`src/rtl/cpu8_pkg.sv`:
```
// Shared definitions for the 8-bit Von Neumann CPU: memory geometry and
// the program loader state encodings (4-bit, like the CPU state constants).
package cpu8_pkg;

  localparam int ADDR_W    = 16;
  localparam int DATA_W    = 8;
  localparam int MEM_DEPTH = 256;

  typedef logic [ADDR_W-1:0] addr_t;
  typedef logic [DATA_W-1:0] data_t;

  localparam logic [3:0] LD_LEN_HI = 4'd0;
  localparam logic [3:0] LD_LEN_LO = 4'd1;
  localparam logic [3:0] LD_LOAD   = 4'd2;
  localparam logic [3:0] LD_CHECK  = 4'd3;
  localparam logic [3:0] LD_DRAIN  = 4'd4;
  localparam logic [3:0] LD_RUN    = 4'd5;
  localparam logic [3:0] LD_ERROR  = 4'd6;

endpackage

```
`src/rtl/prog_loader.sv`:
```
// Boot loader: streams a length-prefixed image into memory (write 1 cycle after accept), then releases cpu_rst.
// in_ready is combinational from state; PROG_LOADER_CHECKSUM_EN adds a trailing checksum byte check.
module prog_loader
  import cpu8_pkg::*;
#(
  parameter logic [ADDR_W-1:0] BASE_ADDR = 16'h0000,
  parameter int                MAX_LEN   = MEM_DEPTH
)
(
  input  logic              clk,
  input  logic              rst,
  input  logic              in_valid,
  input  logic [DATA_W-1:0] in_data,
  output logic              in_ready,
  input  logic              reload,
  output logic              mem_rw,
  output logic [ADDR_W-1:0] mem_addr,
  output logic [DATA_W-1:0] mem_data,
  output logic              cpu_rst,
  output logic              done,
  output logic              error
);

  localparam addr_t MAX_LEN_W = addr_t'(MAX_LEN);
`ifdef PROG_LOADER_CHECKSUM_EN
  localparam logic [3:0] LD_AFTER_LOAD = LD_CHECK;
`else
  localparam logic [3:0] LD_AFTER_LOAD = LD_DRAIN;
`endif

  logic [3:0]        r_state;
  addr_t             r_len;
  addr_t             r_count;
  logic              r_mem_rw;
  addr_t             r_mem_addr;
  data_t             r_mem_data;
  logic              r_cpu_rst;
  logic              r_done;
  logic              r_error;
`ifdef PROG_LOADER_CHECKSUM_EN
  data_t             r_sum;
`endif

  logic              w_accept;
  addr_t             w_len_nxt;
  addr_t             w_count_nxt;
  logic              w_last;

  assign in_ready = (r_state == LD_LEN_HI) || (r_state == LD_LEN_LO) ||
                    (r_state == LD_LOAD)   || (r_state == LD_CHECK);
  assign w_accept    = in_valid && in_ready;
  assign w_len_nxt   = {r_len[15:8], in_data};
  assign w_count_nxt = r_count + 16'd1;
  assign w_last      = (w_count_nxt == r_len);

  // Status flags are registered from the state, so cpu_rst drops one cycle
  // after RUN is entered: two edges after the last accepted byte.
  always_ff @(posedge clk or posedge rst) begin
    if (rst) begin
      r_state    <= LD_LEN_HI;
      r_len      <= '0;
      r_count    <= '0;
      r_mem_rw   <= 1'b0;
      r_mem_addr <= '0;
      r_mem_data <= '0;
      r_cpu_rst  <= 1'b1;
      r_done     <= 1'b0;
      r_error    <= 1'b0;
`ifdef PROG_LOADER_CHECKSUM_EN
      r_sum      <= '0;
`endif
    end else begin
      r_mem_rw  <= 1'b0;
      r_cpu_rst <= (r_state != LD_RUN);
      r_done    <= (r_state == LD_RUN);
      r_error   <= (r_state == LD_ERROR);
      case (r_state)
        LD_LEN_HI: begin
          if (w_accept) begin
            r_len[15:8] <= in_data;
            r_state     <= LD_LEN_LO;
          end
        end
        LD_LEN_LO: begin
          if (w_accept) begin
            r_len[7:0] <= in_data;
            r_count    <= '0;
`ifdef PROG_LOADER_CHECKSUM_EN
            r_sum      <= '0;
`endif
            if (w_len_nxt > MAX_LEN_W)
              r_state <= LD_ERROR;
            else if (w_len_nxt == '0)
              r_state <= LD_AFTER_LOAD;
            else
              r_state <= LD_LOAD;
          end
        end
        LD_LOAD: begin
          if (w_accept) begin
            r_mem_rw   <= 1'b1;
            r_mem_addr <= BASE_ADDR + r_count;
            r_mem_data <= in_data;
            r_count    <= w_count_nxt;
`ifdef PROG_LOADER_CHECKSUM_EN
            r_sum      <= r_sum + in_data;
`endif
            if (w_last)
              r_state <= LD_AFTER_LOAD;
          end
        end
`ifdef PROG_LOADER_CHECKSUM_EN
        LD_CHECK: begin
          if (w_accept)
            r_state <= (in_data == r_sum) ? LD_DRAIN : LD_ERROR;
        end
`endif
        LD_DRAIN: r_state <= LD_RUN;
        LD_RUN: begin
          if (reload)
            r_state <= LD_LEN_HI;
        end
        LD_ERROR: begin
          if (reload)
            r_state <= LD_LEN_HI;
        end
        default: r_state <= LD_LEN_HI;
      endcase
    end
  end

  assign mem_rw   = r_mem_rw;
  assign mem_addr = r_mem_addr;
  assign mem_data = r_mem_data;
  assign cpu_rst  = r_cpu_rst;
  assign done     = r_done;
  assign error    = r_error;

endmodule

```
`config.mk`:
```
export PLATFORM = asap7
export DESIGN_NAME = prog_loader
export DESIGN_NICKNAME = d
export VERILOG_FILES = /design/src/rtl/cpu8_pkg.sv /design/src/rtl/prog_loader.sv
export SDC_FILE = /design/constraint.sdc
export NUM_CORES = 1
export LEC_CHECK = 0
export BUFFER_PORTS_ARGS = -buffer_cell BUFx2_ASAP7_75t_R
export CAP_MARGIN = 5
export CORE_MARGIN = 1
export CORE_UTILIZATION = 55
export CORNER = TC
export CTS_CLUSTER_DIAMETER = 25
export DETAILED_ROUTE_END_ITERATION = 16
export PLACE_DENSITY = 0.77
export SLEW_MARGIN = 10
export SYNTH_ARGS = -nofsm -noshare
export SYNTH_HDL_FRONTEND = slang
export SYNTH_SLANG_ARGS = --single-unit
```
`constraint.sdc`:
```
# times in ps, capacitances in fF
create_clock -name clk -period 390 [get_ports clk]
set_input_delay 39 -clock clk [delete_from_list [all_inputs] [get_ports clk]]
set_output_delay 39 -clock clk [all_outputs]
set_load 0.5 [all_outputs]
```
# Word level (Yosys, flattened, before mapping)
# Cells that the tools add are included.
[word_totals] word_cells=51 out_inout_bits=29 input_bits=12 reg_bits=64
[op_classes] mux=13 reduce_logical=13 n_eq_ne=13 addsub=1 magnitude_cmp=1
[op_table] cell="2-to-1 mux 16 bit" n=2
[op_table] cell="one-hot mux 16 bit (2 select lines)" n=1
[op_table] cell="2-to-1 mux 4 bit" n=5
[op_table] cell="one-hot mux 4 bit (5 select lines)" n=1
[op_table] cell="adder 16 x 1 -> 16 bit (second input constant)" n=1
[op_table] cell="== test 16 bit" n=1
[op_table] cell="> comparator 16 x 9 -> 1 bit (second input constant)" n=1
[op_table] cell="logical NOT 16 bit" n=1
[op_table] cell="== test 4 x 3 -> 1 bit (second input constant)" n=3
[op_table] cell="== test 4 x 2 -> 1 bit (second input constant)" n=2
[op_table] cell="inequality test 2 bit (second input constant)" n=4
[op_table] cell="2-to-1 mux 3 bit" n=2
[op_table] cell="AND reduction 2 bit" n=3
[op_table] cell="AND reduction 5 bit" n=1
[op_table] cell="== test 4 x 1 -> 1 bit (second input constant)" n=1
[op_table] cell="logical NOT 4 bit" n=1
[op_table] cell="inequality test 4 x 3 -> 1 bit (second input constant)" n=1
[op_table] cell="logical OR 1 bit" n=3
[op_table] cell="AND reduction 3 bit" n=1
[op_table] cell="2-to-1 mux 1 bit" n=2
[op_table] cell="inequality test 2 x 1 -> 1 bit (second input constant)" n=1
[op_table] cell="nonzero test 2 bit" n=1
[op_table] cell="OR reduction 2 bit" n=1
[op_table] cell="logical AND 1 bit" n=1

# Logic depth before layout (Yosys ltp)
# Gate-level depths: netlist of run 1.
[depth] depth_word=7 mapped_depth=9 mapped_depth_nobuf=6

# Worst setup path after synthesis of run 1
# Ideal clock, no wire load.
[synth_timing] kind="register to register" from="register r_count[2]" to="register r_state[2]" stages_incl_launch_ff=9 setup_ps=18.8 required_ps=371.2 period_less_slack_ps=347.2 slack_ps=42.8 t_arrival_ps=328.4 n_path_buf=2 cell_sequence="DFFASRHQNx1 > BUFx6f > OR5x1 > BUFx6f > OR4x1 > XNOR2x2 > AND5x1 > AND4x1 > AO21x2"
[synth_between] elab_chain_cells=4
[synth_rtl] item="from (decl)" line="prog_loader.sv:33" source="addr_t r_count;"
[synth_rtl] item="from (signal assigned)" line="prog_loader.sv:104" source="r_count <= w_count_nxt;"
[synth_rtl] item="adder 16 x 1 -> 16 bit" line="prog_loader.sv:53" source="assign w_count_nxt = r_count + 16'd1;"
[synth_rtl] item="== test 16 bit" line="prog_loader.sv:54" source="assign w_last = (w_count_nxt == r_len);"
[synth_rtl] item="inequality test 2 bit (no source line)"
[synth_rtl] item="AND reduction 5 bit (no source line)"
[synth_rtl] item="to (signal assigned)" line="prog_loader.sv:60" source="r_state <= LD_LEN_HI;"
[synth_rtl] item="to (signal assigned)" line="prog_loader.sv:81" source="r_state <= LD_LEN_LO;"
[synth_rtl] item="to (signal assigned)" line="prog_loader.sv:92" source="r_state <= LD_ERROR;"
[synth_rtl] item="to (decl)" line="prog_loader.sv:31" source="logic [3:0] r_state;"
# No other way between the ends.
# A chain may end at the register's enable or synchronous reset.

# Worst setup path in the final report of run 1
[layout_timing] from="register r_count[0]" to="register r_state[2]"
# The elaborated chain is that of the path after synthesis.

==> impl_metrics.yaml, run 1 <==
sta:
  rsz0062_at_grt: "false"
  finalHoldViolCount: 0
  min_period_over_period: 0.9184
  relSlewSlack: 0.4745
  period_needed_ps: 358.2
  worstMarginPinSlew_ps: 168.2
  final.setup_skew_ps: 6.582
  max_freq_mhz: 2792
  slew_violations: 0
  setup_violations: 0
  fin_setup_tns_ps: 0
drt:
  num_vias: 3542
  ant_nets: 0
  drt-total-wl_um: 957
  viasPerCell: 6.499
  wl_per_cell_um: 1.756
  drc_errors: 0
  drt_iter0_drc: 90
  first_pass_iters: 4
power:
  ir_drop_mv: 3.727
  comb_power_share: 0.437
  pwr_density_cell_nw_per_um2: 13870
  p_total_w: 0.0008478
  p_seq_frac: 0.402
  p_leak_nw: 42.38
  netSwitchingPower_w: 0.0002903
  p_sw_frac: 0.3424
  p_int_w: 0.0005575
  p_clk_frac: 0.162
critical_path:
  required_ps: 437
  cp-end-kind: "flop"
  crit_type: "reg2reg"
  cp.arrival_ps: 405
  start_kind: "flop"
  cp_max_fo: 6
clock_tree:
  cts_buffers: 9
  ctsHtreeMaxLevel: 3
  insertion_delay_ps: 63
  clock_sinks: 63
  cts_tree: "built"
  cts_buffer_depth: 2
  clkTransAtPathRegs_ps: 32
  postCtsSetupBuffers: 0
  cts-root-buf: "BUFx2"
floorplan:
  die_x_um: 11.68
  die_h_um: 11.68
  initial_core_util: 0.5679
  pin_count: 41
  core_um2: 90.83
  dieArea_um2: 136.5
  num_rows: 35
logic_synthesis:
  synth_top_cell_by_area: "DFFASRHQNx1"
  synth_simple_gate_area_frac: 0.2004
  netlist_instances: 355
  synth.area.top_cells: "DFFASRHQNx1 46%, OA21x2 8.5%, XNOR2x2 6.5%, NAND2x1 6.1%, INVx1 4.2%"
  synth.top_cells.by_count: "63 x DFFASRHQNx1, 49 x INVx1, 43 x OA21x2"
  synth_xor_area_frac: 0.07773
  yosys.area_share.adder: 0.002544
  synth_compound_area_frac: 0.1800
  synth_area_um2: 51.58
  ys_ff_latch: 63
  ys.warnings.count: 1
  synth_most_common_cell: "DFFASRHQNx1"
  yosysTopAreaCellShare: 0.4630
  synth_flop_cell: "DFFASRHQNx1"
  postSynthAreaPerCell_um2: 0.1453
  synth-async-reset-ratio: 1.000
  synth_comb_area_leader: "simple AND/OR/NAND/NOR gates"
  ys_types: 34
  ys_seq_area_frac: 0.4630
global_routing:
  grt_pass1_vias: 3255
  grt_util_all_layers: 0.08910
  grt_pass1_wl_mm: 1.573
  grt_max_degree: 37
  grt-ovfl-total: 0
status:
  outcome: "finished clean"
finish:
  diodes: 0
  nets: 482
  syn_to_final_growth_pct: 18.51
  nFillCells: 467
  final_cell_area_um2: 61.13
  drive_gt1_frac: 0.3537
placed_design:
  dpl-instance-area_um2: 58.89
  routabilityCongestion: 0.6412
  dp_hpwl_um: 704.4
  io_buffer_count: 40
job:
  max_cap_violations: 0
worst_hold_path:
  hold_class: "in2async"
-- kinds of logic after synthesis --
| family | after synthesis |
|---|---|
| adders and majority gates | 1 |
| buffers and inverters | 70 |
| and+or+nand+nor | 109 |
| AOI/OAI and AO/OA | 86 |
| DFF | 63 |
| xor gates and xnor gates | 25 |
| other | 1 |
-- worst paths after layout --
path | start | end | slack [ps] | cells past startpoint
min in group clk | in_valid | r_count[4] | 8 | 2
min reg2reg | mem_addr[6] | mem_addr[6] | 58 | 1
min | rst | r_len[3] | 6 | 2
max in group asynchronous | rst | mem_addr[12] | 285 | 3
max reg2reg | r_count[0] | r_state[2] | 32 | 6
max | r_count[0] | r_state[2] | 32 | 6
-- stage by stage --
stage | utilization | instances | setup slack, ps | hold WS, ps
6_report | 0.6730 | 545 | 31.81 | 6.349
5_1_grt | 0.6730 | 545 | 26.57 | 3.726
4_1_cts | 0.6722 | 544 | 34.40 | 0.7673
3_5_place_dp | 0.6483 | 521 | 41.69 | 59.10
3_3_place_gp | 0.6483 | 521 | 45.53 | 58.27
2_1_floorplan | - | 417 | 42.81 | 49.08
-- layout by cell type (no fill, tap or decap), drive strengths merged, types with 2 or more instances in the layout --
cell       instances
TIEHI             63
AND5               3
BUF               78
DFFASRHQN         63
OAI21             10
NOR2              10
OR2               13
NOR3               4
AND3               9
OAI22              3
AO32               5
OR4                9
OR5                4
INV               50
AND2               2
XNOR2             21
AOI21              6
AND4               6
XOR2               4
AO21              15
NAND2             36
OR3               12
OA21              43
-- power groups by stage --
stage	registers, W	logic (W)	clock network (W)
2_1_floorplan	0.000333	0.000302	0
3_3_place_gp	0.000345	0.000364	0
3_5_place_dp	0.000346	0.000369	0
4_1_cts	0.000340	0.000371	0.000138
5_1_grt	0.000346	0.000389	0.000144
6_report	0.000341	0.000370	0.000137
-- routing by layer --
| metal | wire [um] | vias up | global-route usage | part of all wire |
|---|---|---|---|---|
| M1 | - | 1345 | - | - |
| M2 | 363 | 1982 | 0.2085 | 0.38 |
| M3 | 474 | 181 | 0.1737 | 0.50 |
| M4 | 89 | 34 | 0.02660 | 0.093 |
| M5 | 29 | 0 | 0.02969 | 0.030 |
| M6 | 0 | 0 | 0 | 0 |
| M7 | 0 | - | 0 | 0 |
-- sequential cells by signal (all words and copies together) (netlist names) --
name      flops
mem_data      8
done          1
r_count      16
cpu_rst       1
mem_addr     16
mem_rw        1
r_len        16
r_state       3
error         1
-- final cells by class --
type	instances	area, um^2	share of cell area
Timing Repair Buffer	63	4.870	0.07966
Inverter	49	2.158	0.03530
Sequential cell	63	23.88	0.3907
Tap cell	70	2.041	0.03339
Tie cell	63	2.756	0.04508
Clock buffer	15	1.589	0.02600
Clock inverter	1	0.07290	0.001192
Multi-Input combinational cell	221	23.77	0.3887
-- worst max-delay path, stage by stage (launching register included) --
cell and delay [ps]:
DFFASRHQNx1 81, OR5x1 65, OR4x1 61, XNOR2x2 35, AND5x1 35, AND4x1 38, AO21x2 25
-- repair_timing --
| item | CTS | global route |
|---|---|---|
| hold buffers | 7 | 1 |
| resized for setup | 0 | 0 |
| endpoints found under the hold margin | 15 | 3 |
(Power assumes the default switching activity.)
==> inputs of run 2 (changes only) <==
- CORE_MARGIN: 1 -> default
- RECOVER_POWER: default -> 25
==> impl_metrics.yaml, run 2 (synthesized netlist as in run 1, its figures left out) <==
status:
  outcome: "finished clean"
global_routing:
  grt-ovfl-total: 0
  grt_pass1_vias: 3255
  grt_pass1_wl_mm: 1.573
  grt_util_all_layers: 0.08910
  grt_max_degree: 37
sta:
  final.setup_skew_ps: 6.582
  relSlewSlack: 0.02189
  rsz0062_at_grt: "false"
  slew_violations: 0
  min_period_over_period: 0.9184
  worstMarginPinSlew_ps: 313.0
  fin_setup_tns_ps: 0
  max_freq_mhz: 2792
  finalHoldViolCount: 0
  setup_violations: 0
  period_needed_ps: 358.2
power:
  ir_drop_mv: 3.727
  pwr_density_cell_nw_per_um2: 13890
  p_leak_nw: 42.21
finish:
  drive_gt1_frac: 0.3516
  multiInputGateArea_um2: 23.77
  syn_to_final_growth_pct: 18.34
  final_cell_area_um2: 61.05
  nFillCells: 469
  layout_common_cells: "63 x DFFASRHQNx1, 63 x TIEHIx1, 60 x BUFx2, 49 x INVx1, 43 x OA21x2"
  diodes: 0
  nets: 482
  seq_area_um2: 23.88
drt:
  drc_errors: 0
  ant_nets: 0
  wl_per_cell_um: 1.756
  viasPerCell: 6.499
  drt-total-wl_um: 957
  m3_length_um: 474
  wl_m4_um: 89
  drt_iter0_drc: 90
  num_vias: 3542
  first_pass_iters: 4
  m2_length_um: 364
floorplan:
  pin_count: 41
  num_rows: 35
  core_um2: 90.83
  die_x_um: 11.68
  initial_core_util: 0.5679
  dieArea_um2: 136.5
  die_h_um: 11.68
placed_design:
  io_buffer_count: 40
  dp_hpwl_um: 704.4
  dpl-instance-area_um2: 58.89
  routabilityCongestion: 0.6412
clock_tree:
  cts_tree: "built"
  ctsHtreeMaxLevel: 3
  cts_buffers: 9
  cts_buffer_depth: 2
  clock_sinks: 63
  insertion_delay_ps: 63
  postCtsSetupBuffers: 0
  cts-root-buf: "BUFx2"
  clkTransAtPathRegs_ps: 32
critical_path:
  start_kind: "flop"
  worstPathCellList: "OR5x1, OR4x1, XNOR2x2, AND5x1, AND4x1, AO21x2"
  cp-end-kind: "flop"
  cp.arrival_ps: 405
  r2r_slack_ps: 32
  crit_type: "reg2reg"
  cp_max_fo: 6
  required_ps: 437
  crit_buf_inv: 0
  r2r_end: "r_state[2]"
  crit_family: "simple AND/OR/NAND/NOR gates"
  reg2reg_depth: 6
  crit-reg2reg-launch: "r_count[0]"
  slowest_stage: "DFFASRHQNx1"
  slowest_delay_ps: 81
worst_hold_path:
  whs_endpoint: "r_count[4]"
  worstHoldStart: "in_valid"
  hold_class: "in2reg"
  hold_path_depth: 2
job:
  max_cap_violations: 0
-- run 2: cell count changes in the layout (fill, tap and decap cells not counted) --
cell    previous run  this run
BUFx2             59        60
BUFx6f             1         0
INVx1             48        49
INVx2              1         0
-- run 2: worst reg2reg max path, stage delays in order (launching register included) --
cell,delay (ps)
DFFASRHQNx1,81
OR5x1,65
OR4x1,61
XNOR2x2,36
AND5x1,35
AND4x1,38
AO21x2,25
-- run 2: power breakdown --
part | internal [W] | switching [W] | total (W) | leakage [nW]
Sequential | 0.000278 | 0.0000631 | 0.000341 | 10.9
Combinational | 0.000210 | 0.000159 | 0.000370 | 29.4
Clock | 0.0000695 | 0.0000677 | 0.000137 | 1.99
Total | 0.000557 | 0.000290 | 0.000848 | 42.2
-- run 2: metal layers --
metal	track usage	part of all wire	vias up
M7	0	0	-
M6	0	0	0
M5	0.02969	0.030	0
M4	0.02660	0.093	34
M3	0.1737	0.50	181
M2	0.2085	0.38	1982
M1	-	-	1345
-- run 2: how the worst max path moves through the flow --
stage / end / slack [ps] / from / cells after the start
4_1_cts: r_state[2] / 34 / r_count[0] / 6
3_3_place_gp: r_state[2] / 46 / r_count[4] / 6
5_1_grt: r_state[2] / 27 / r_count[0] / 6
6_report: r_state[2] / 32 / r_count[0] / 6
3_5_place_dp: r_state[2] / 42 / r_count[4] / 6
2_1_floorplan: r_state[2] / 43 / r_count[2] / 8
-- run 2: metrics by stage --
step	power [W]	util	setup WS (ps)	cells	hold WS (ps)
final	0.0008477	0.6721	31.81	545	8.296
after global routing	0.0008790	0.6721	26.57	545	3.726
after CTS	0.0008497	0.6722	34.40	544	0.7673
after detailed placement	0.0007145	0.6483	41.69	521	59.10
after global placement	0.0007096	0.6483	45.53	521	58.27
after floorplan	0.0006352	-	42.81	417	49.08
-- run 2: final cells by class --
class                           instances  share of cell area
Sequential cell                        63              0.3912
Multi-Input combinational cell        221              0.3893
Timing Repair Buffer                   63             0.07858
Tie cell                               63             0.04514
Inverter                               49             0.03511
Tap cell                               70             0.03344
Clock buffer                           15             0.02603
Clock inverter                          1            0.001194
-- run 2: repair_timing --
item	4_1_cts	5_1_grt
endpoints found under the hold margin	15	3
resized for setup	0	0
hold buffers	7	1
==> inputs of run 3 (changes only) <==
- CELL_PAD_IN_SITES_DETAIL_PLACEMENT: default -> 2
- CELL_PAD_IN_SITES_GLOBAL_PLACEMENT: default -> 2
- CORE_UTILIZATION: 55 -> 40
- PLACE_DENSITY: 0.77 -> default
- PLACE_DENSITY_LB_ADDON: default -> 0.25
==> impl_metrics.yaml, run 3 (synthesized netlist as in run 1, its figures left out) <==
floorplan:
  core_um2: 124.9
  num_rows: 41
  die_h_um: 13.36
  dieArea_um2: 178.4
  initial_core_util: 0.4129
  die_x_um: 13.36
  pin_count: 41
drt:
  ant_nets: 0
  drt_iter0_drc: 82
  num_vias: 3543
  first_pass_iters: 3
  viasPerCell: 6.395
  drt-total-wl_mm: 1.125
  drc_errors: 0
  wl_per_cell_um: 2.031
power:
  pwr_density_cell_nw_per_um2: 14250
  netSwitchingPower_w: 0.0003005
  p_clk_frac: 0.177
  p_int_w: 0.0005759
  p_leak_nw: 42.81
  p_seq_frac: 0.386
  p_total_w: 0.0008765
  p_sw_frac: 0.3429
  comb_power_share: 0.437
  ir_drop_mv: 6.193
clock_tree:
  insertion_delay_ps: 63
  postCtsSetupBuffers: 0
  cts_buffers: 9
  clock_sinks: 63
  clkTransAtPathRegs_ps: 22
  cts_tree: "built"
  cts_buffer_depth: 2
  cts-root-buf: "BUFx4"
  ctsHtreeMaxLevel: 3
sta:
  final.setup_skew_ps: 4.377
  setup_violations: 0
  slew_violations: 0
  rsz0062_at_grt: "false"
  min_period_over_period: 0.9151
  finalHoldViolCount: 0
  fin_setup_tns_ps: 0
  max_freq_mhz: 2802
  period_needed_ps: 356.9
  setup_ws_ps: 33.10
  relSlewSlack: 0.3595
  worstMarginPinSlew_ps: 205.0
placed_design:
  io_buffer_count: 40
  post-place-ws_ps: 41.50
  routabilityCongestion: 0.5657
  placed_cells: 537
  dpl-instance-area_um2: 59.53
  dp_hpwl_um: 855.6
critical_path:
  worstPathCellList: "OR5x1, OR4x1, XNOR2x2, AND5x1, AND4x1, AO21x2"
  cp-end-kind: "flop"
  start_kind: "flop"
  slowest_stage: "DFFASRHQNx1"
  cp.arrival_ps: 401
  required_ps: 434
  crit_type: "reg2reg"
  slowest_delay_ps: 78
  cp_max_fo: 6
  reg2reg_depth: 6
finish:
  nets: 479
  layout_common_cells: "63 x DFFASRHQNx1, 63 x TIEHIx1, 49 x INVx1, 43 x OA21x2, 42 x BUFx2"
  diodes: 0
  drive_gt1_frac: 0.3475
  syn_to_final_growth_pct: 19.25
  fin_cells: 554
  final_cell_area_um2: 61.51
worst_hold_path:
  hold_path_depth: 2
  hold_class: "in2reg"
global_routing:
  grt_max_degree: 44
  grt_pass1_wl_mm: 1.852
  grt-ovfl-total: 0
  grt_pass1_vias: 3551
  grt_util_all_layers: 0.08229
job:
  max_cap_violations: 0
status:
  outcome: "finished clean"
run 3: through the flow:
step                  util  hold WS [ps]
finish              0.4924         3.183
global route        0.4924       0.03377
global placement    0.4765         58.25
CTS                 0.4926         1.039
detailed placement  0.4765         58.93
floorplan                -         49.08
run 3: metal layers:
metal	track usage	vias to the layer above	wire length [um]
M2	0.1838	2051	455
M1	-	1339	-
M3	0.1715	117	581
M4	0.01857	36	56
M6	0	0	0
M5	0.02829	0	31
M7	0	-	0
run 3: power by group through the flow:
stage / Clock (W) / Sequential [W] / Combinational, W
detailed placement: 0 / 0.000345 / 0.000384
finish: 0.000155 / 0.000338 / 0.000383
floorplan: 0 / 0.000333 / 0.000302
global placement: 0 / 0.000343 / 0.000378
CTS: 0.000158 / 0.000340 / 0.000387
global route: 0.000164 / 0.000344 / 0.000406
run 3: what timing repair did:
item                      4_1_cts  5_1_grt
hold buffers                    1        0
resized for setup               0        0
hold endpoints to repair       19        0
run 3: area by class of cell:
| cell class | count | area [um^2] |
|---|---|---|
| Fill cell | 844 | 63.42 |
| Tap cell | 82 | 2.391 |
| Inverter | 49 | 2.143 |
| Timing Repair Buffer | 60 | 4.636 |
| Multi-Input combinational cell | 221 | 23.77 |
| Sequential cell | 63 | 23.88 |
| Tie cell | 63 | 2.756 |
| Clock buffer | 13 | 1.677 |
| Clock inverter | 3 | 0.2624 |
run 3: worst max-delay path, delay by kind of cell (launching register included):
family | cells | cell delay [ps]
AND/OR/NAND/NOR | 4 | 200
XOR/XNOR | 1 | 36
AO/OA/AOI/OAI | 1 | 24
flip-flops | 1 | 78
run 3: worst paths after layout:
| kind | to | from | slack [ps] |
|---|---|---|---|
| max | r_state[2] | r_count[0] | 33 |
| min | mem_data[3] | in_data[3] | 3 |
| max reg2reg | r_state[2] | r_count[0] | 33 |
| min reg2reg | mem_addr[8] | mem_addr[8] | 58 |
| max in group asynchronous | r_count[7] | rst | 190 |
| min in group asynchronous | done | rst | 33 |
